Note: the PDK is modified. The flow below ran on ASAP7 with modified .lib files, in which the cells' delays, pin capacitances and power were randomly rescaled. The results are therefore not those of the original ASAP7. The other PDK files (.lef, .gds, wire RC) are unchanged.

<file path="config.mk">
export PLATFORM = asap7
export DESIGN_NAME = led_driver_rx
export DESIGN_NICKNAME = d
export VERILOG_FILES = /design/src/rtl/led_driver_rx.sv
export SDC_FILE = /design/constraint.sdc
export NUM_CORES = 1
export LEC_CHECK = 0
export BUFFER_PORTS_ARGS = -buffer_cell BUFx2_ASAP7_75t_R
export CORE_MARGIN = 3
export CORE_UTILIZATION = 49
export CORNER = WC
export CTS_CLUSTER_SIZE = 25
export DETAILED_ROUTE_END_ITERATION = 16
export GPL_TIMING_DRIVEN = 0
export HOLD_SLACK_MARGIN = 3.0
export PLACE_DENSITY = 0.74
export SLEW_MARGIN = 15
export SYNTH_ARGS = -nofsm -noshare
export SYNTH_HDL_FRONTEND = slang
export SYNTH_SLANG_ARGS = --single-unit
export WC_NLDM_LIB_FILES = /design/modified/asap7sc7p5t_AO_RVT_SS_nldm_211120.lib /design/modified/asap7sc7p5t_INVBUF_RVT_SS_nldm_220122.lib /design/modified/asap7sc7p5t_OA_RVT_SS_nldm_211120.lib /design/modified/asap7sc7p5t_SIMPLE_RVT_SS_nldm_211120.lib /design/modified/asap7sc7p5t_SEQ_RVT_SS_nldm_220123.lib
</file>
<file path="constraint.sdc">
# times in ps, capacitances in fF
create_clock -name clock -period 337 [get_ports clock]
set_input_delay 50.55 -clock clock [delete_from_list [all_inputs] [get_ports clock]]
set_output_delay 50.55 -clock clock [all_outputs]
set_load 1 [all_outputs]
</file>
<file path="src/rtl/led_driver_rx.sv">
// led_driver_rx: receiver model of one serial LED-driver lane.
// Synchronizes the interface inputs to the system clock and detects their
// rising edges. Shifts serial frames in and latches grayscale or
// dot-correction data on XLAT. Runs the grayscale PWM counter from GSCLK
// and reports per-channel on/off state.
module led_driver_rx #(
    parameter int CHANNELS    = 16,
    parameter int GS_BITS     = 12,
    parameter int DC_BITS     = 6,
    parameter int SYNC_STAGES = 2
) (
    input  logic                clock,
    input  logic                reset_n,
    input  logic                led_sclk,
    input  logic                led_sin,
    input  logic                led_xlat,
    input  logic                led_blank,
    input  logic                led_mode,
    input  logic                led_gsclk,
    output logic                led_sout,
    output logic [CHANNELS-1:0] channel_on,
    input  logic [3:0]          rd_sel,
    output logic [GS_BITS-1:0]  rd_gs,
    output logic [DC_BITS-1:0]  rd_dc,
    output logic                frame_err,
    output logic [7:0]          xlat_count
);
    localparam int SHIFT_W = CHANNELS * GS_BITS;
    localparam int DC_W    = CHANNELS * DC_BITS;

    // Bit positions of the six interface inputs inside the synchronizer word
    localparam int I_SCLK  = 0;
    localparam int I_SIN   = 1;
    localparam int I_XLAT  = 2;
    localparam int I_BLANK = 3;
    localparam int I_MODE  = 4;
    localparam int I_GSCLK = 5;

    logic [5:0] in_raw;
    logic [5:0] sync_d [SYNC_STAGES];
    logic [5:0] sync_q [SYNC_STAGES];
    logic [5:0] prev_d, prev_q;
    logic [5:0] in_sync, in_rise;

    logic [SHIFT_W-1:0]  shift_d, shift_q;
    logic [7:0]          bit_count_d, bit_count_q;
    logic [GS_BITS-1:0]  gs_d [CHANNELS];
    logic [GS_BITS-1:0]  gs_q [CHANNELS];
    logic [DC_BITS-1:0]  dc_d [CHANNELS];
    logic [DC_BITS-1:0]  dc_q [CHANNELS];
    logic                frame_err_d, frame_err_q;
    logic [7:0]          xlat_count_d, xlat_count_q;
    logic                led_sout_d, led_sout_q;
    logic [GS_BITS-1:0]  gs_cnt_d, gs_cnt_q;
    logic [CHANNELS-1:0] channel_on_d, channel_on_q;

    logic sclk_rise, xlat_rise, gsclk_rise, sin_s, mode_s, blank_s;

    assign in_raw = {led_gsclk, led_mode, led_blank, led_xlat, led_sin, led_sclk};

    // Synchronizer chain and edge-detect history; every input gets equal
    // depth so SIN and MODE stay aligned with the SCLK and XLAT edges.
    always_comb begin
        sync_d[0] = in_raw;
        for (int k = 1; k < SYNC_STAGES; k++) begin
            sync_d[k] = sync_q[k-1];
        end
        prev_d = in_sync;
    end

    assign in_sync    = sync_q[SYNC_STAGES-1];
    assign in_rise    = in_sync & ~prev_q;
    assign sclk_rise  = in_rise[I_SCLK];
    assign xlat_rise  = in_rise[I_XLAT];
    assign gsclk_rise = in_rise[I_GSCLK];
    assign sin_s      = in_sync[I_SIN];
    assign mode_s     = in_sync[I_MODE];
    assign blank_s    = in_sync[I_BLANK];

    // Frame shift, bit counting and XLAT latching. The latch reads shift_q,
    // so a coincident SCLK bit is excluded and starts the next frame.
    always_comb begin
        shift_d      = shift_q;
        bit_count_d  = bit_count_q;
        gs_d         = gs_q;
        dc_d         = dc_q;
        frame_err_d  = frame_err_q;
        xlat_count_d = xlat_count_q;
        if (xlat_rise) begin
            for (int i = 0; i < CHANNELS; i++) begin
                if (mode_s) begin
                    dc_d[i] = shift_q[i*DC_BITS +: DC_BITS];
                end else begin
                    gs_d[i] = shift_q[i*GS_BITS +: GS_BITS];
                end
            end
            frame_err_d  = (bit_count_q != (mode_s ? 8'(DC_W) : 8'(SHIFT_W)));
            xlat_count_d = xlat_count_q + 8'd1;
            bit_count_d  = 8'd0;
        end
        if (sclk_rise) begin
            shift_d = {shift_q[SHIFT_W-2:0], sin_s};
            if (xlat_rise) begin
                bit_count_d = 8'd1;
            end else if (bit_count_q != 8'hFF) begin
                bit_count_d = bit_count_q + 8'd1;
            end
        end
        led_sout_d = shift_q[SHIFT_W-1];
    end

    // Grayscale PWM counter and per-channel compare
    always_comb begin
        gs_cnt_d = gs_cnt_q;
        if (blank_s) begin
            gs_cnt_d = '0;
        end else if (gsclk_rise && (gs_cnt_q != {GS_BITS{1'b1}})) begin
            gs_cnt_d = gs_cnt_q + {{(GS_BITS-1){1'b0}}, 1'b1};
        end
        for (int i = 0; i < CHANNELS; i++) begin
            channel_on_d[i] = !blank_s && (gs_cnt_q < gs_q[i]);
        end
    end

    // State registers; reset clears partial frames and latched data at once
    always_ff @(posedge clock or negedge reset_n) begin
        if (!reset_n) begin
            for (int k = 0; k < SYNC_STAGES; k++) begin
                sync_q[k] <= '0;
            end
            prev_q <= '0;
            shift_q <= '0;
            bit_count_q <= '0;
            for (int i = 0; i < CHANNELS; i++) begin
                gs_q[i] <= '0;
                dc_q[i] <= '0;
            end
            frame_err_q <= 1'b0;
            xlat_count_q <= '0;
            led_sout_q <= 1'b0;
            gs_cnt_q <= '0;
            channel_on_q <= '0;
        end else begin
            for (int k = 0; k < SYNC_STAGES; k++) begin
                sync_q[k] <= sync_d[k];
            end
            prev_q <= prev_d;
            shift_q <= shift_d;
            bit_count_q <= bit_count_d;
            for (int i = 0; i < CHANNELS; i++) begin
                gs_q[i] <= gs_d[i];
                dc_q[i] <= dc_d[i];
            end
            frame_err_q <= frame_err_d;
            xlat_count_q <= xlat_count_d;
            led_sout_q <= led_sout_d;
            gs_cnt_q <= gs_cnt_d;
            channel_on_q <= channel_on_d;
        end
    end

    assign led_sout   = led_sout_q;
    assign channel_on = channel_on_q;
    assign frame_err  = frame_err_q;
    assign xlat_count = xlat_count_q;
    assign rd_gs      = gs_q[rd_sel];
    assign rd_dc      = dc_q[rd_sel];
endmodule

</file>
<file path="asap7_excerpts/config.mk">
# Some lines of asap7/config.mk
# A value set with ?= is a default, which the design's own settings replace.
export DONT_USE_CELLS          = *x1p*_ASAP7* *xp*_ASAP7*
export DONT_USE_CELLS          += SDF* ICG*
export PLACE_DENSITY ?= 0.60
export MIN_ROUTING_LAYER       ?= M2
export MIN_CLK_ROUTING_LAYER   ?= M4
export MAX_ROUTING_LAYER       ?= M7
</file>
<file path="asap7_excerpts/tech.lef">
# Some lines of asap7/lef/asap7_tech_1x_201209.lef
LAYER M2
  TYPE ROUTING ;
  DIRECTION HORIZONTAL ;
  WIDTH 0.018 ;
  PITCH 0.045 0.036 ;
END M2
LAYER M3
  TYPE ROUTING ;
  DIRECTION VERTICAL ;
  PITCH 0.036 ;
  WIDTH 0.018 ;
END M3
LAYER M4
  TYPE ROUTING ;
  DIRECTION HORIZONTAL ;
  PITCH 0.048 ;
  WIDTH 0.024 ;
END M4
LAYER M5
  TYPE ROUTING ;
  DIRECTION VERTICAL ;
  PITCH 0.048 ;
  WIDTH 0.024 ;
END M5
LAYER M6
  TYPE ROUTING ;
  DIRECTION HORIZONTAL ;
  PITCH 0.064 ;
  WIDTH 0.032 ;
END M6
LAYER M7
  TYPE ROUTING ;
  DIRECTION VERTICAL ;
  PITCH 0.064 ;
  WIDTH 0.032 ;
  TYPE ROUTING ;
  DIRECTION VERTICAL ;
END M7
# Some lines of asap7/lef/asap7sc7p5t_28_R_1x_220121a.lef
SITE asap7sc7p5t
  CLASS CORE ;
  SIZE 0.054 BY 0.270 ;
END asap7sc7p5t
</file>
<file path="asap7_excerpts/setRC.tcl">
# Some lines of asap7/setRC.tcl
# kohm/um and fF/um, for estimates until the routed wires are extracted.
set_layer_rc -layer M2 -resistance 4.62311E-02 -capacitance 1.84542E-01
set_layer_rc -layer M3 -resistance 3.63251E-02 -capacitance 1.53955E-01
set_layer_rc -layer M4 -resistance 2.03083E-02 -capacitance 1.89434E-01
set_layer_rc -layer M5 -resistance 1.93005E-02 -capacitance 1.71593E-01
set_layer_rc -layer M6 -resistance 1.18619E-02 -capacitance 1.76146E-01
set_layer_rc -layer M7 -resistance 1.25311E-02 -capacitance 1.47030E-01
set_wire_rc -signal -resistance 3.23151E-02 -capacitance 1.73323E-01
set_wire_rc -clock -resistance 5.13971E-02 -capacitance 1.44549E-01
</file>
<file path="asap7_excerpts/modified/cells.lib">
/* Modified .lib (not the original ASAP7 values) */
/* An excerpt, not the whole library; the values are the modified ones that the flow read. Cells:
   for some kinds of gate, the type with the most total area after synthesis (run 1). Some cells of
   the worst setup path after synthesis (run 1) are included. Some of that path's arcs have their
   delay table, with only the index points near the path's slews and loads. Further tables are
   examples, with their first few index points only. All files have the units and conditions of the
   first. Everything else is left out. */
/* /design/modified/asap7sc7p5t_AO_RVT_SS_nldm_211120.lib (modified) */
library (asap7sc7p5t_AO_RVT_SS_nldm_211120) {
  delay_model : table_lookup;
  capacitive_load_unit (1,ff);
  leakage_power_unit : "1pW";
  time_unit : "1ps";
  voltage_unit : "1V";
  input_threshold_pct_fall : 50;
  input_threshold_pct_rise : 50;
  nom_voltage : 0.63;
  output_threshold_pct_fall : 50;
  output_threshold_pct_rise : 50;
  slew_lower_threshold_pct_fall : 10;
  slew_lower_threshold_pct_rise : 10;
  slew_upper_threshold_pct_fall : 90;
  slew_upper_threshold_pct_rise : 90;
  lu_table_template (delay_template_7x7_x1) {
    variable_1 : input_net_transition;
    variable_2 : total_output_net_capacitance;
  }
  power_lut_template (power_template_7x7_x1) {
    variable_1 : input_transition_time;
    variable_2 : total_output_net_capacitance;
  }
  cell (AO21x1_ASAP7_75t_R) {
    area : 0.08748;
    pin (Y) {
      direction : output;
      function : "(A1 * A2) + (B)";
      max_capacitance : 46.08;
      timing () {
        related_pin : "A1";
        timing_sense : positive_unate;
        timing_type : combinational;
        cell_fall (delay_template_7x7_x1) {
          index_1 ("10, 20, 40, 80");
          index_2 ("0.72, 1.44");
          values ( \
            "23.5966, 27.1463", \
            "25.8028, 29.3102", \
            "30.3536, 33.8829", \
            "37.0923, 40.7813" \
          );
        }
      }
    }
    pin (A1) {
      direction : input;
      capacitance : 0.365299;
    }
    pin (A2) {
      direction : input;
      capacitance : 0.375059;
    }
    pin (B) {
      direction : input;
      capacitance : 0.37569;
    }
  }
  cell (AOI21x1_ASAP7_75t_R) {
    area : 0.11664;
    leakage_power () {
      value : 1718.33;
    }
    pin (Y) {
      direction : output;
      function : "(!A1 * !B) + (!A2 * !B)";
      max_capacitance : 23.04;
      internal_power () {
        related_pin : "B";
        when : "(!A1 * !A2)";
        rise_power (power_template_7x7_x1) {
          index_1 ("5, 10, 20");
          index_2 ("0.36, 0.72, 1.44");
          values ( \
            "0.176574, 0.178736, 0.180839", \
            "0.173531, 0.174677, 0.177654", \
            "0.170019, 0.171148, 0.172462" \
          );
        }
      }
    }
    pin (A1) {
      direction : input;
      capacitance : 0.730909;
    }
    pin (A2) {
      direction : input;
      capacitance : 0.6286;
    }
    pin (B) {
      direction : input;
      capacitance : 0.757108;
    }
  }
}
/* /design/modified/asap7sc7p5t_INVBUF_RVT_SS_nldm_220122.lib (modified) */
library (asap7sc7p5t_INVBUF_RVT_SS_nldm_211120) {
  lu_table_template (delay_template_7x7_x1) {
    variable_1 : input_net_transition;
    variable_2 : total_output_net_capacitance;
  }
  cell (BUFx2_ASAP7_75t_R) {
    area : 0.0729;
    leakage_power () {
      value : 1659.59;
    }
    pin (Y) {
      direction : output;
      function : "A";
      max_capacitance : 92.16;
    }
    pin (A) {
      direction : input;
      capacitance : 0.450785;
    }
  }
  cell (BUFx3_ASAP7_75t_R) {
    area : 0.08748;
    pin (Y) {
      direction : output;
      function : "A";
      max_capacitance : 92.16;
      timing () {
        related_pin : "A";
        timing_sense : positive_unate;
        timing_type : combinational;
        cell_fall (delay_template_7x7_x1) {
          index_1 ("10, 20, 40");
          index_2 ("2.88, 5.76, 11.52");
          values ( \
            "29.5203, 35.1042, 44.9967", \
            "33.1415, 38.7391, 48.6398", \
            "39.9993, 45.6179, 55.5145" \
          );
        }
      }
    }
    pin (A) {
      direction : input;
      capacitance : 0.523059;
    }
  }
  cell (INVx1_ASAP7_75t_R) {
    area : 0.04374;
    leakage_power () {
      value : 459.653;
    }
    pin (Y) {
      direction : output;
      function : "!A";
      max_capacitance : 46.08;
    }
    pin (A) {
      direction : input;
      capacitance : 0.503526;
    }
  }
  cell (INVx4_ASAP7_75t_R) {
    area : 0.08748;
    pin (Y) {
      direction : output;
      function : "!A";
      max_capacitance : 184.32;
      timing () {
        related_pin : "A";
        timing_sense : negative_unate;
        timing_type : combinational;
        cell_fall (delay_template_7x7_x1) {
          index_1 ("20, 40");
          index_2 ("2.88, 5.76");
          values ( \
            "13.0035, 17.208", \
            "17.522, 23.4462" \
          );
        }
      }
    }
    pin (A) {
      direction : input;
      capacitance : 1.88872;
    }
  }
}
/* /design/modified/asap7sc7p5t_OA_RVT_SS_nldm_211120.lib (modified) */
library (asap7sc7p5t_OA_RVT_SS_nldm_211120) {
  lu_table_template (delay_template_7x7_x1) {
    variable_1 : input_net_transition;
    variable_2 : total_output_net_capacitance;
  }
  cell (OA211x2_ASAP7_75t_R) {
    area : 0.11664;
    leakage_power () {
      value : 2267.17;
    }
    pin (Y) {
      direction : output;
      function : "(A1 * B * C) + (A2 * B * C)";
      max_capacitance : 92.16;
      timing () {
        related_pin : "A1";
        timing_sense : positive_unate;
        timing_type : combinational;
        cell_rise (delay_template_7x7_x1) {
          index_1 ("5, 10, 20");
          index_2 ("1.44, 2.88");
          values ( \
            "20.052, 23.51", \
            "20.7873, 24.2368", \
            "22.3568, 25.8164" \
          );
        }
      }
    }
    pin (A1) {
      direction : input;
      capacitance : 0.380115;
    }
    pin (A2) {
      direction : input;
      capacitance : 0.404379;
    }
    pin (B) {
      direction : input;
      capacitance : 0.306551;
    }
    pin (C) {
      direction : input;
      capacitance : 0.315131;
    }
  }
}
/* /design/modified/asap7sc7p5t_SIMPLE_RVT_SS_nldm_211120.lib (modified) */
library (asap7sc7p5t_SIMPLE_RVT_SS_nldm_211120) {
  lu_table_template (delay_template_7x7_x1) {
    variable_1 : input_net_transition;
    variable_2 : total_output_net_capacitance;
  }
  power_lut_template (power_template_7x7_x1) {
    variable_1 : input_transition_time;
    variable_2 : total_output_net_capacitance;
  }
  cell (AND3x1_ASAP7_75t_R) {
    area : 0.08748;
    leakage_power () {
      value : 980.07;
    }
    pin (Y) {
      direction : output;
      function : "(A * B * C)";
      max_capacitance : 46.08;
      timing () {
        related_pin : "A";
        timing_sense : positive_unate;
        timing_type : combinational;
        cell_rise (delay_template_7x7_x1) {
          index_1 ("20, 40, 80");
          index_2 ("0.72, 1.44, 2.88");
          values ( \
            "30.5632, 35.4939, 44.0918", \
            "35.4859, 40.401, 48.9921", \
            "43.0534, 48.103, 56.9403" \
          );
        }
      }
      internal_power () {
        related_pin : "C";
        rise_power (power_template_7x7_x1) {
          index_1 ("5, 10");
          index_2 ("0.72, 1.44");
          values ( \
            "0.0953098, 0.0988515", \
            "0.0930352, 0.0964983" \
          );
        }
      }
    }
    pin (A) {
      direction : input;
      capacitance : 0.460881;
    }
    pin (B) {
      direction : input;
      capacitance : 0.429352;
    }
    pin (C) {
      direction : input;
      capacitance : 0.428688;
    }
  }
  cell (MAJx2_ASAP7_75t_R) {
    area : 0.13122;
    leakage_power () {
      value : 1964.17;
    }
    pin (Y) {
      direction : output;
      function : "(A * B) + (A * C) + (B * C)";
      max_capacitance : 92.16;
      timing () {
        related_pin : "A";
        timing_sense : positive_unate;
        timing_type : combinational;
        cell_rise (delay_template_7x7_x1) {
          index_1 ("5, 10");
          index_2 ("1.44, 2.88");
          values ( \
            "27.2706, 32.3356", \
            "28.5824, 33.6333" \
          );
        }
      }
    }
    pin (A) {
      direction : input;
      capacitance : 0.494733;
    }
    pin (B) {
      direction : input;
      capacitance : 0.931145;
    }
    pin (C) {
      direction : input;
      capacitance : 0.785533;
    }
  }
  cell (NAND2x1_ASAP7_75t_R) {
    area : 0.08748;
    leakage_power () {
      value : 1111.69;
    }
    pin (Y) {
      direction : output;
      function : "(!A) + (!B)";
      max_capacitance : 46.08;
      timing () {
        related_pin : "A";
        timing_sense : negative_unate;
        timing_type : combinational;
        cell_rise (delay_template_7x7_x1) {
          index_1 ("5, 10, 20");
          index_2 ("0.72, 1.44");
          values ( \
            "14.0395, 18.4912", \
            "15.5816, 20.0715", \
            "18.8996, 23.3623" \
          );
        }
      }
    }
    pin (A) {
      direction : input;
      capacitance : 0.739919;
    }
    pin (B) {
      direction : input;
      capacitance : 0.739555;
    }
  }
  cell (NOR2x1_ASAP7_75t_R) {
    area : 0.08748;
    leakage_power () {
      value : 716.841;
    }
    pin (Y) {
      direction : output;
      function : "(!A * !B)";
      max_capacitance : 46.08;
      timing () {
        related_pin : "A";
        timing_sense : negative_unate;
        timing_type : combinational;
        cell_rise (delay_template_7x7_x1) {
          index_1 ("5, 10");
          index_2 ("0.72, 1.44, 2.88");
          values ( \
            "11.7135, 15.6196, 23.3465", \
            "13.0845, 17.0196, 24.7782" \
          );
        }
      }
    }
    pin (A) {
      direction : input;
      capacitance : 0.789772;
    }
    pin (B) {
      direction : input;
      capacitance : 0.802749;
    }
  }
  cell (OR3x1_ASAP7_75t_R) {
    area : 0.08748;
    leakage_power () {
      value : 624.905;
    }
    pin (Y) {
      direction : output;
      function : "(A) + (B) + (C)";
      max_capacitance : 46.08;
      timing () {
        related_pin : "A";
        timing_sense : positive_unate;
        timing_type : combinational;
        cell_rise (delay_template_7x7_x1) {
          index_1 ("5, 10");
          index_2 ("0.72, 1.44");
          values ( \
            "12.3205, 15.4417", \
            "13.4374, 16.574" \
          );
        }
      }
    }
    pin (A) {
      direction : input;
      capacitance : 0.433851;
    }
    pin (B) {
      direction : input;
      capacitance : 0.403613;
    }
    pin (C) {
      direction : input;
      capacitance : 0.404025;
    }
  }
  cell (TIEHIx1_ASAP7_75t_R) {
    area : 0.04374;
    leakage_power () {
      value : 1.19623;
    }
    pin (H) {
      direction : output;
      function : "1";
    }
  }
  cell (XNOR2x2_ASAP7_75t_R) {
    area : 0.16038;
    leakage_power () {
      value : 1672.78;
    }
    pin (Y) {
      direction : output;
      function : "(A * B) + (!A * !B)";
      max_capacitance : 92.16;
      timing () {
        related_pin : "A";
        timing_sense : positive_unate;
        timing_type : combinational;
        when : "B";
        cell_rise (delay_template_7x7_x1) {
          index_1 ("5, 10, 20");
          index_2 ("1.44, 2.88");
          values ( \
            "21.9136, 25.9578", \
            "22.823, 26.8686", \
            "24.6155, 28.6536" \
          );
        }
      }
    }
    pin (A) {
      direction : input;
      capacitance : 0.694687;
    }
    pin (B) {
      direction : input;
      capacitance : 0.661269;
    }
  }
}
/* /design/modified/asap7sc7p5t_SEQ_RVT_SS_nldm_220123.lib (modified) */
library (asap7sc7p5t_SEQ_RVT_SS_nldm_220123) {
  lu_table_template (delay_template_7x7) {
    variable_1 : input_net_transition;
    variable_2 : total_output_net_capacitance;
  }
  power_lut_template (passive_power_template_7x1) {
    variable_1 : input_transition_time;
  }
  cell (DFFASRHQNx1_ASAP7_75t_R) {
    area : 0.37908;
    leakage_power () {
      value : 2482.72;
    }
    pin (QN) {
      direction : output;
      function : "IQN";
      max_capacitance : 46.08;
      timing () {
        related_pin : "CLK";
        timing_sense : non_unate;
        timing_type : rising_edge;
        cell_rise (delay_template_7x7) {
          index_1 ("5, 10");
          index_2 ("0.72, 1.44");
          values ( \
            "69.3782, 76.8585", \
            "71.0729, 78.5667" \
          );
        }
      }
    }
    pin (CLK) {
      direction : input;
      capacitance : 0.325487;
      internal_power () {
        when : "(!D * !RESETN * !SETN * !QN)";
        rise_power (passive_power_template_7x1) {
          index_1 ("5, 10");
          values ( \
            "0.152833, 0.151701" \
          );
        }
      }
    }
    pin (D) {
      direction : input;
      capacitance : 0.395858;
    }
    pin (RESETN) {
      direction : input;
      capacitance : 0.528019;
    }
    pin (SETN) {
      direction : input;
      capacitance : 0.769807;
    }
    ff (IQN,IQNN) {
      clear : "!SETN";
      clocked_on : "CLK";
      next_state : "!D";
      preset : "!RESETN";
    }
  }
}
</file>
The following results are with the modified .lib, not the original.
# == Yosys cells after proc, flatten, opt, wreduce, memory -nomap -nowiden ==
# Cells that the tools add are included.
# word_totals
regBits,544
out_inout_bits,44
# classes
n_addsub,3
n_lt_le_gt_ge,17
n_eq_ne,3
mux,13
bitwise,4
n_reduce_logical,21
# op_table
operator,n
< comparator 12 bit,16
binary-select mux 12 bit (select 4 bit),1
two-way mux 12 bit,4
two-way mux 8 bit,5
binary-select mux 6 bit (select 4 bit),1
logical AND 1 bit,17
adder 8 x 1 -> 8 bit (second input constant),2
adder 12 x 1 -> 12 bit (second input constant),1
two-way mux 6 bit,2
!= test 12 bit (second input constant),1
!= test 8 bit,1
!= test 8 bit (second input constant),1
bitwise AND 6 bit,1
NOT 6 bit,1
greater-or-equal comparator 5 bit (second input constant),1
NOT 4 -> 5 bit,1
AND reduction 2 bit,2
nonzero test 2 bit,1
logical NOT 1 bit,1
NOT 1 bit,1

# == Logic depth before layout (Yosys ltp) ==
# Gate-level depths: netlist (run 1).
# logic_depth
depth_word,6
depth_mapped,8
ltp_nobuf,5

# == Worst setup path after synthesis (run 1) ==
# OpenSTA, ideal clock, no wires.
# synth_path
path_type,register to register
start,register gs_cnt_q[10]
end,"register channel_on_q[13], in the netlist channel_on[13]"
setup_ps,30.3
arrival_ps,282.9
required_time_ps,306.7
path_slack_ps,23.8
stages_incl_launch_ff,9
synth_period_minus_slack_ps,313.2
path_cell_list,DFFASRHQNx1 -> BUFx4f -> INVx4 -> BUFx3 -> AO21x1 -> AOI21x1 -> AND3x1 -> AO21x1 -> BUFx2
# synth_via
elab_chain_len,2
# synth_rtl
element,line_no,source
from (decl),54,"logic [GS_BITS-1:0] gs_cnt_d, gs_cnt_q;"
from (signal assigned),157,gs_cnt_q <= gs_cnt_d;
< comparator 12 bit,121,channel_on_d[i] = !blank_s && (gs_cnt_q < gs_q[i]);
logical AND 1 bit,121,
net channel_on_d[13],55,"logic [CHANNELS-1:0] channel_on_d, channel_on_q;"
to (signal assigned),158,channel_on_q <= channel_on_d;
to (decl),55,
# The timed path passes the listed nets, and every way through them passes these cells.
# A chain may end at the register's enable or synchronous reset.

# == Worst setup path in the final report (run 1) ==
# layout_path
start,register gs_q[114] in the netlist's numbering
end,output port rd_gs[6]
# layout_via
elab_chain_len,3
# layout_rtl
element,line_no,source
from (decl),48,logic [GS_BITS-1:0] gs_q [CHANNELS];
"from (signal, indexed assignment)",151,gs_q[i] <= gs_d[i];
binary-select mux 12 bit (select 4 bit),166,assign rd_gs = gs_q[rd_sel];
two-way mux 12 bit (not written as such) (2 in a row),166,
to (decl),23,"output logic [GS_BITS-1:0] rd_gs,"
# Every way passes these cells. The select of a mux whose other input is x is not followed.

# == Use of the excerpt's cells after synthesis (run 1) ==
# synth_cells_by_type
cell_type,n,total_area_um2
DFFASRHQNx1,541,205.082
AOI21x1,445,51.905
AND3x1,432,37.791
OA211x2,159,18.546
NAND2x1,193,16.884
BUFx2,226,16.475
INVx1,207,9.054
AO21x1,95,8.311
OR3x1,66,5.774
XNOR2x2,36,5.774
BUFx3,36,3.149
NOR2x1,19,1.662
MAJx2,10,1.312
INVx4,1,0.087
TIEHIx1,1,0.044
other types (28),423,52.313
total,2890,434.163

# == Slew, load and delay along the worst setup path after synthesis (run 1) ==
# OpenSTA, ideal clock, no wires.
# synth_path_start
path_type,register to register
launch_clock_arrival_ps,0.0
# synth_arcs
cell_type,pins,edge_in_out,in_slew_ps,load_fF,arc_delay_ps
DFFASRHQNx1,CLK to QN,rise to rise,0.0,1.30,73.6
BUFx4f,A to Y,rise to rise,36.1,6.97,41.0
INVx4,A to Y,rise to fall,30.6,5.64,20.3
BUFx3,A to Y,fall to fall,21.4,4.69,37.1
AO21x1,A1 to Y,fall to fall,22.8,0.63,26.0
AOI21x1,A2 to Y,fall to rise,11.9,0.91,13.6
AND3x1,A to Y,rise to rise,26.6,0.37,29.8
AO21x1,A2 to Y,rise to rise,13.2,0.45,19.0
BUFx2,A to Y,rise to rise,10.4,0.40,22.4
# synth_capture
arrival_ps,282.9
required_time_ps,306.7
path_slack_ps,23.8

The following results are with the modified .lib, not the original.
==> results of run 1 <==
## metrics by stage
step                      setup WS, ps  instances  power (mW)
after floorplan                  23.76       3430       2.239
after global placement           -1119       3755       2.503
after detailed placement        -94.65       3763       2.500
after CTS                       -132.0       4006       3.439
after global routing            -139.0       4078       3.635
final                           -136.1       4078       3.536
## what timing repair did
item                                    4_1_cts  5_1_grt
hold buffers                                 33        0
pin swaps                                    91       68
setup buffers                               178       71
endpoints found under the hold margin       172        0
endpoints found under the setup margin      500      371
gates cloned                                  4       11
## logic make-up (layout without fill, tap and decap cells)
group	count (synthesis)	count (layout)	share of synthesized area, %
other	1	541	0.01007
DFF	541	541	47.24
and+or+nand+nor	821	822	16.68
adders and majority gates	10	10	0.3022
xor gates and xnor gates	58	58	2.143
AOI/OAI and AO/OA	968	968	26.43
buffers and inverters	491	865	7.203
## synthesized netlist by cell type (all sizes together)
cell type / count
AND2: 77
AND3: 432
AND4: 4
AND5: 1
AO21: 95
AO211: 3
AO22: 33
AO221: 25
AO222: 1
AO31: 8
AO32: 2
AOI21: 445
AOI211: 2
AOI22: 35
AOI221: 1
BUF: 276
DFFASRHQN: 541
INV: 215
MAJ: 10
NAND2: 194
NOR2: 19
NOR3: 2
OA21: 102
OA211: 159
OA22: 10
OA31: 17
OAI21: 20
OAI22: 10
OR2: 14
OR3: 66
OR4: 8
OR5: 4
TIEHI: 1
XNOR2: 36
XOR2: 22
## where the power goes
group | internal, mW | switching (mW) | total (mW)
clock network | 0.375 | 0.452 | 0.828
logic | 0.535 | 0.512 | 1.05
registers | 1.33 | 0.329 | 1.66
## layout make-up
| type | count | share of cell area, % |
|---|---|---|
| sequential | 541 | 39.22 |
| buffer | 242 | 4.590 |
| clock inverter | 16 | 0.3597 |
| timing repair buffer | 353 | 7.130 |
| tap | 273 | 1.522 |
| tie | 541 | 4.526 |
| clock buffer | 39 | 2.116 |
| inverter | 215 | 1.963 |
| multi-input combinational | 1858 | 38.57 |
## metal layers
layer  share of wire [%]  track usage (%)  vias up
M2                    30            25.97    19270
M5                   3.8            2.820       35
M3                    48            23.23     3508
M7                 0.099           0.1305        -
M4                    17            4.742      410
M6                  0.29           0.1865        4
M1                     -                -    11300
## how the worst max path moves through the flow
stage	end	slack (ps)
2_1_floorplan	channel_on[13]	24
3_3_place_gp	dc_q[63]	-1119
3_5_place_dp	channel_on[12]	-95
4_1_cts	rd_gs[6]	-132
5_1_grt	rd_gs[6]	-139
6_report	rd_gs[6]	-136
## registers in the layout, indices dropped and copies added, names as in the netlist, 6 cells and up
| signal | cells |
|---|---|
| bit_count_q | 8 |
| channel_on | 16 |
| dc_q | 96 |
| gs_cnt_q | 12 |
| gs_q | 192 |
| in_sync | 6 |
| shift_q | 192 |
| sync_d | 6 |
| xlat_count | 8 |
## critical path, delay by kind of cell, from the launching register on
| family | cells | cell delay [ps] |
|---|---|---|
| buffers and inverters | 1 | 27 |
| AOI/OAI and AO/OA | 4 | 115 |
| DFF | 1 | 106 |
| and+or+nand+nor | 1 | 23 |
==> results.md, run 1 <==
- Status: finished, violations left
- Violated checks: setup timing
- Die H: 35.77 um
- Setup CP Type: flop to output pin
- VDD IR max: 3.840 mV
- Number of synthesized register bits: around 540
- Layout Utilization: between 50% and 60%
- Top post-synthesis cells by area: DFFASRHQNx1, AOI21x1, AND3x1
- DP HPWL: around 9000 um
- Final ANT Viol Nets: 0
- WL final: around 13,000 um
- Largest stage delay, worst path: about 110 ps
- Pleak: roughly 4400 nW
- Reg area: ~210 um2
- Critical Path AT: 423 ps
- Clock transition at path regs: between 20 and 30 ps
- M3 WL: roughly 6300 um
- Slew @ Worst Pin: about 160 ps
- Final Instance Area: ~520 um2
- Via density: ~8.5
- Initial core utilization: between 40% and 50%
- Fmax: 2114 MHz
- # DRC: 0
- RR Endpoint: gs_cnt_q[9]
- Longest Clk Path Bufs: 3
- CP endpoint kind: output pin
- Final setup viols: 103
- Remaining Overflow, GRT: 0
- First-pass GRT wire length: roughly 18,000 um
- Crit path from: gs_q[114]
- Die width: 35.77 um
- H-tree depth: 1
- Largest net degree at the start of global routing: 76
- Rows: about 110
- Critical Path Slowest Stage Cell: DFFASRHQNx1
- Yosys Warn Count: 1
- CTS sink cnt: between 500 and 600
- Starting DRT DRC Count: approximately 1,200
- Final worst-path cycle share: 140.4%
- Area grow syn2layout: 20.43%
- WL M4: roughly 2300 um
- CTS tree: built
- Yosys top cell area share: between 40% and 50%
- Final WS setup: -136.1 ps
- FF-to-FF Start: gs_cnt_q[3]
- Highest-count cells in the layout ignoring fill and taps: DFFASRHQNx1, TIEHIx1, AOI21x1, AND3x1, BUFx3
- RSZ-0062 raised after global routing: yes
- IO Pins: 56
- Final Hold Fails: 0
- Routed len/inst: roughly 3.2 um
- Fin Setup TNS: -3169 ps
- Number of global-route vias before repair: about 29,000
- Max cap viols: 0
- 1st-pass router iterations: 4
- Core Area: around 900 um2
- Worst min path class: input pin to asynchronous set/reset pin
- CP cell instances: NAND2x1 > OA211x2 > AO21x1 > AO21x1 > AO21x2 > BUFx6f
- GP Congestion: between 0.6 and 0.7
- Footprint of the multi-input gates: 201.7 um2
- Number of distinct library cells after synthesis: 43
- Mapped Cells: slightly below 3,000
- Inserted Clock Buffers: 31
- Mean Syn Cell Area: between 0.15 and 0.2 um2
- Pins Over Slew Limit: 0
- Antenna Cells: 0
- Root Driver: BUFx8
- Total track usage: between 10% and 20%
- Fillcell total: 4,379
- R2r worst-path depth: 7
- Die area: ~1300 um2
- Cell Area, Synth: 434.2 um2
- Required @ worst endpoint: 286 ps
- Post-synthesis sequential area ratio: 47.24%
- Later-pin clock latency in the skew report: 145 ps
- Startpoint types: flop
- Share of layout cells above drive strength 1: between 30% and 40%
- Area leader, netlist: DFFASRHQNx1
- Port buffer count: 52
- Clk_skew: roughly 16 ps
- CP dominant cell by count: AO21x1
- Final min period: ~470 ps
- DRT M2 WL: 3974 um
- Final nets: 3,795
- Worst slew margin: between 40% and 50%
- Power per cell area: just under 7000 nW/um2
- Fin Hold WS: between 5 and 6 ps
- Critical Path Fanout Max: 4
- Reg2Reg Setup Slack: -30 ps
- Placed Area: 472.9 um2
- Vias post-DR: about 35,000
No activity file was read; power rests on OpenSTA's default activity.
==> run 2, diff against run 1 <==
--- a/config.mk
+++ b/config.mk
@@ -14,6 +14,7 @@
 export GPL_TIMING_DRIVEN = 0
 export HOLD_SLACK_MARGIN = 3.0
 export PLACE_DENSITY = 0.74
+export SKIP_CTS_REPAIR_TIMING = 1
 export SLEW_MARGIN = 15
 export SYNTH_ARGS = -nofsm -noshare
 export SYNTH_HDL_FRONTEND = slang
The following results are with the modified .lib, not the original.
==> run 2 against run 1 <==
Net effect: the flow still finishes with violations (setup timing); worst setup slack got worse by 1.9 ps; combinational power fell by 8%; routed wire length fell by 4.7%; core utilization fell by 0.34 points; largest power group unchanged; sequential share of layout area rose by 0.22 points; critical path type unchanged; register-to-register slack improved by 4 ps; worst hold slack barely moved; sequential cell count did not move; global-route usage fell by 0.68 points; critical endpoint is now rd_gs[2]; first-iteration DRC count fell by 17%; total power fell by 1.4%; critical path depth did not move.
==> results.md, run 2 (synthesis gave the netlist of run 1 again) <==
- CTS sink cnt: around 540
- RSZ-0062 raised after global routing: yes
- Fin Hold WS: around 5.8 ps
- Clk pwr share: between 20% and 30%
- Clk_skew: 15.22 ps
- Largest stage delay, worst path: around 100 ps
- H-tree depth: 1
- Clock transition at path regs: about 21 ps
- CP endpoint kind: output pin
- VDD IR max: ~4.1 mV
- Root Driver: BUFx8
- Final nets: roughly 3,800
- Antenna Cells: 0
- Pins Over Slew Limit: 0
- Share of layout cells above drive strength 1: around 30%
- Cell count along the critical path: 6
- Fin Setup TNS: -3379 ps
- Status: finished, violations left
- CP dominant cell by count: OA211x2
- Final Hold Fails: 0
- Die H: ~36 um
- Sw frac: 36.05%
- Vias post-DR: ~34,000
- Longest Clk Path Bufs: 3
- Fillcell total: 4,382
- Area grow syn2layout: 19.75%
- # DRC: 0
- Crit path buffers/inverters: 2
- Internal power: ~2.2 mW
- Port buffer count: 52
- Max cap viols: 0
- Core Area: ~870 um2
- Critical Path Fanout Max: 4
- Highest-count cells in the layout ignoring fill and taps: DFFASRHQNx1, TIEHIx1, AOI21x1, AND3x1, BUFx3
- Total track usage: roughly 11%
- Power per cell area: roughly 6700 nW/um2
- Violated checks: setup timing
- GP Congestion: roughly 0.7
- Initial core utilization: approximately half
- Top Registers: gs_q (192), shift_q (192), dc_q (96)
- Final Instance Area: 519.9 um2
- Sequential share of power: 48.5%
- Final worst-path cycle share: 141.0%
- Pleak: around 4400 nW
- Placed cells: around 3,800
- WL final: between 10,000 and 15,000 um
- R2r worst-path depth: 8
- 1st-pass router iterations: 5
- Placed Area: about 470 um2
- Later-pin clock latency in the skew report: 146 ps
- IO Pins: 56
- Via density: 8.344
- Startpoint types: flop
- Slew @ Worst Pin: between 150 and 200 ps
- Rows: approximately 110
- First-pass GRT wire length: ~17,000 um
- Post-Layout Cell Count: between 4,000 and 5,000
- Fmax: approximately 2100 MHz
- Inserted Clock Buffers: 31
- Die width: 35.77 um
- Final WS setup: -138.0 ps
- Required @ worst endpoint: about 290 ps
- Die area: 1279 um2
- Worst slew margin: 52.88%
- Setup CP Type: flop to output pin
- Largest net degree at the start of global routing: 76
- Routed len/inst: ~3.1 um
- Number of global-route vias before repair: approximately 27,000
- Sw Pwr: about 1.3 mW
- Logic pwr share: between 20% and 30%
- Critical Path AT: approximately 420 ps
- Final ANT Viol Nets: 0
- CTS tree: built
- Critical Path Slowest Stage Cell: DFFASRHQNx1
- Final min period: 475.0 ps
- Crit path max-delay family: flip-flops
- CP cell instances: INVx1 > OA211x2 > OR3x1 > OA211x2 > AO21x1 > BUFx3
- Worst min path class: input pin to asynchronous set/reset pin
- Remaining Overflow, GRT: 0
- Starting DRT DRC Count: 969
- Final setup viols: approximately 120
- DP HPWL: roughly 9000 um
==> run 2: cell count changes in the layout (fill, tap and decap cells not counted), moves of 4 or more <==
cell / change
NAND2x2: -18
INVx1: +12
NAND2x1: +18
AND2x4: -4
BUFx3: -29
INVx2: -11
AND2x2: +4
BUFx2: +6
==> run 2: final timing paths <==
| kind | from | slack, ps | endpoint |
|---|---|---|---|
| min reg2reg | sync_d[5] | 56 | in_sync[5] |
| min in group clock | led_xlat | 11 | sync_d[2] |
| max | gs_q[158] | -138 | rd_gs[2] |
| max in group asynchronous | reset_n | 102 | dc_q[67] |
| min | reset_n | 6 | prev_q[5] |
| max reg2reg | prev_q[2] | -26 | dc_q[19] |
==> run 2: per-layer routing <==
metal | share of wire [%] | up-vias | global-route usage, % | wire length (um)
M7 | 0.032 | - | 0.004348 | 4
M6 | 0.49 | 2 | 0.3442 | 61
M5 | 3.7 | 44 | 2.365 | 466
M1 | - | 11260 | - | -
M2 | 31 | 18950 | 24.94 | 3926
M4 | 16 | 403 | 3.966 | 2040
M3 | 48 | 3216 | 22.06 | 6042
==> run 2: through the flow <==
stage,worst slack [ps],utilization [%],power (mW)
after floorplan,23.76,-,2.239
after global placement,-1119,53.72,2.503
after global routing,-150.2,59.48,3.591
after CTS,-175.7,55.58,3.311
after detailed placement,-94.65,54.10,2.500
final,-138.0,59.48,3.487
==> run 2: area by class of cell <==
class	count	area, um2	share of cell area (%)
tie	541	23.66	4.551
clock inverter	16	1.881	0.3618
inverter	215	10.02	1.927
clock buffer	39	11.07	2.128
timing repair buffer	331	34.57	6.649
sequential	541	205.1	39.45
buffer	245	25.25	4.857
tap	273	7.961	1.531
multi-input combinational	1858	200.4	38.55
==> run 2: power groups by stage <==
| stage | clock [mW] | sequential (mW) | combinational [mW] |
|---|---|---|---|
| 6_report | 0.827 | 1.69 | 0.969 |
| 3_5_place_dp | 0 | 1.71 | 0.794 |
| 5_1_grt | 0.872 | 1.70 | 1.02 |
| 2_1_floorplan | 0 | 1.60 | 0.640 |
| 3_3_place_gp | 0 | 1.73 | 0.772 |
| 4_1_cts | 0.827 | 1.69 | 0.795 |
==> run 2: tightest hold or removal path, delay by kind of cell <==
family | cells | cell delay (ps)
buffers and inverters | 5 | 135
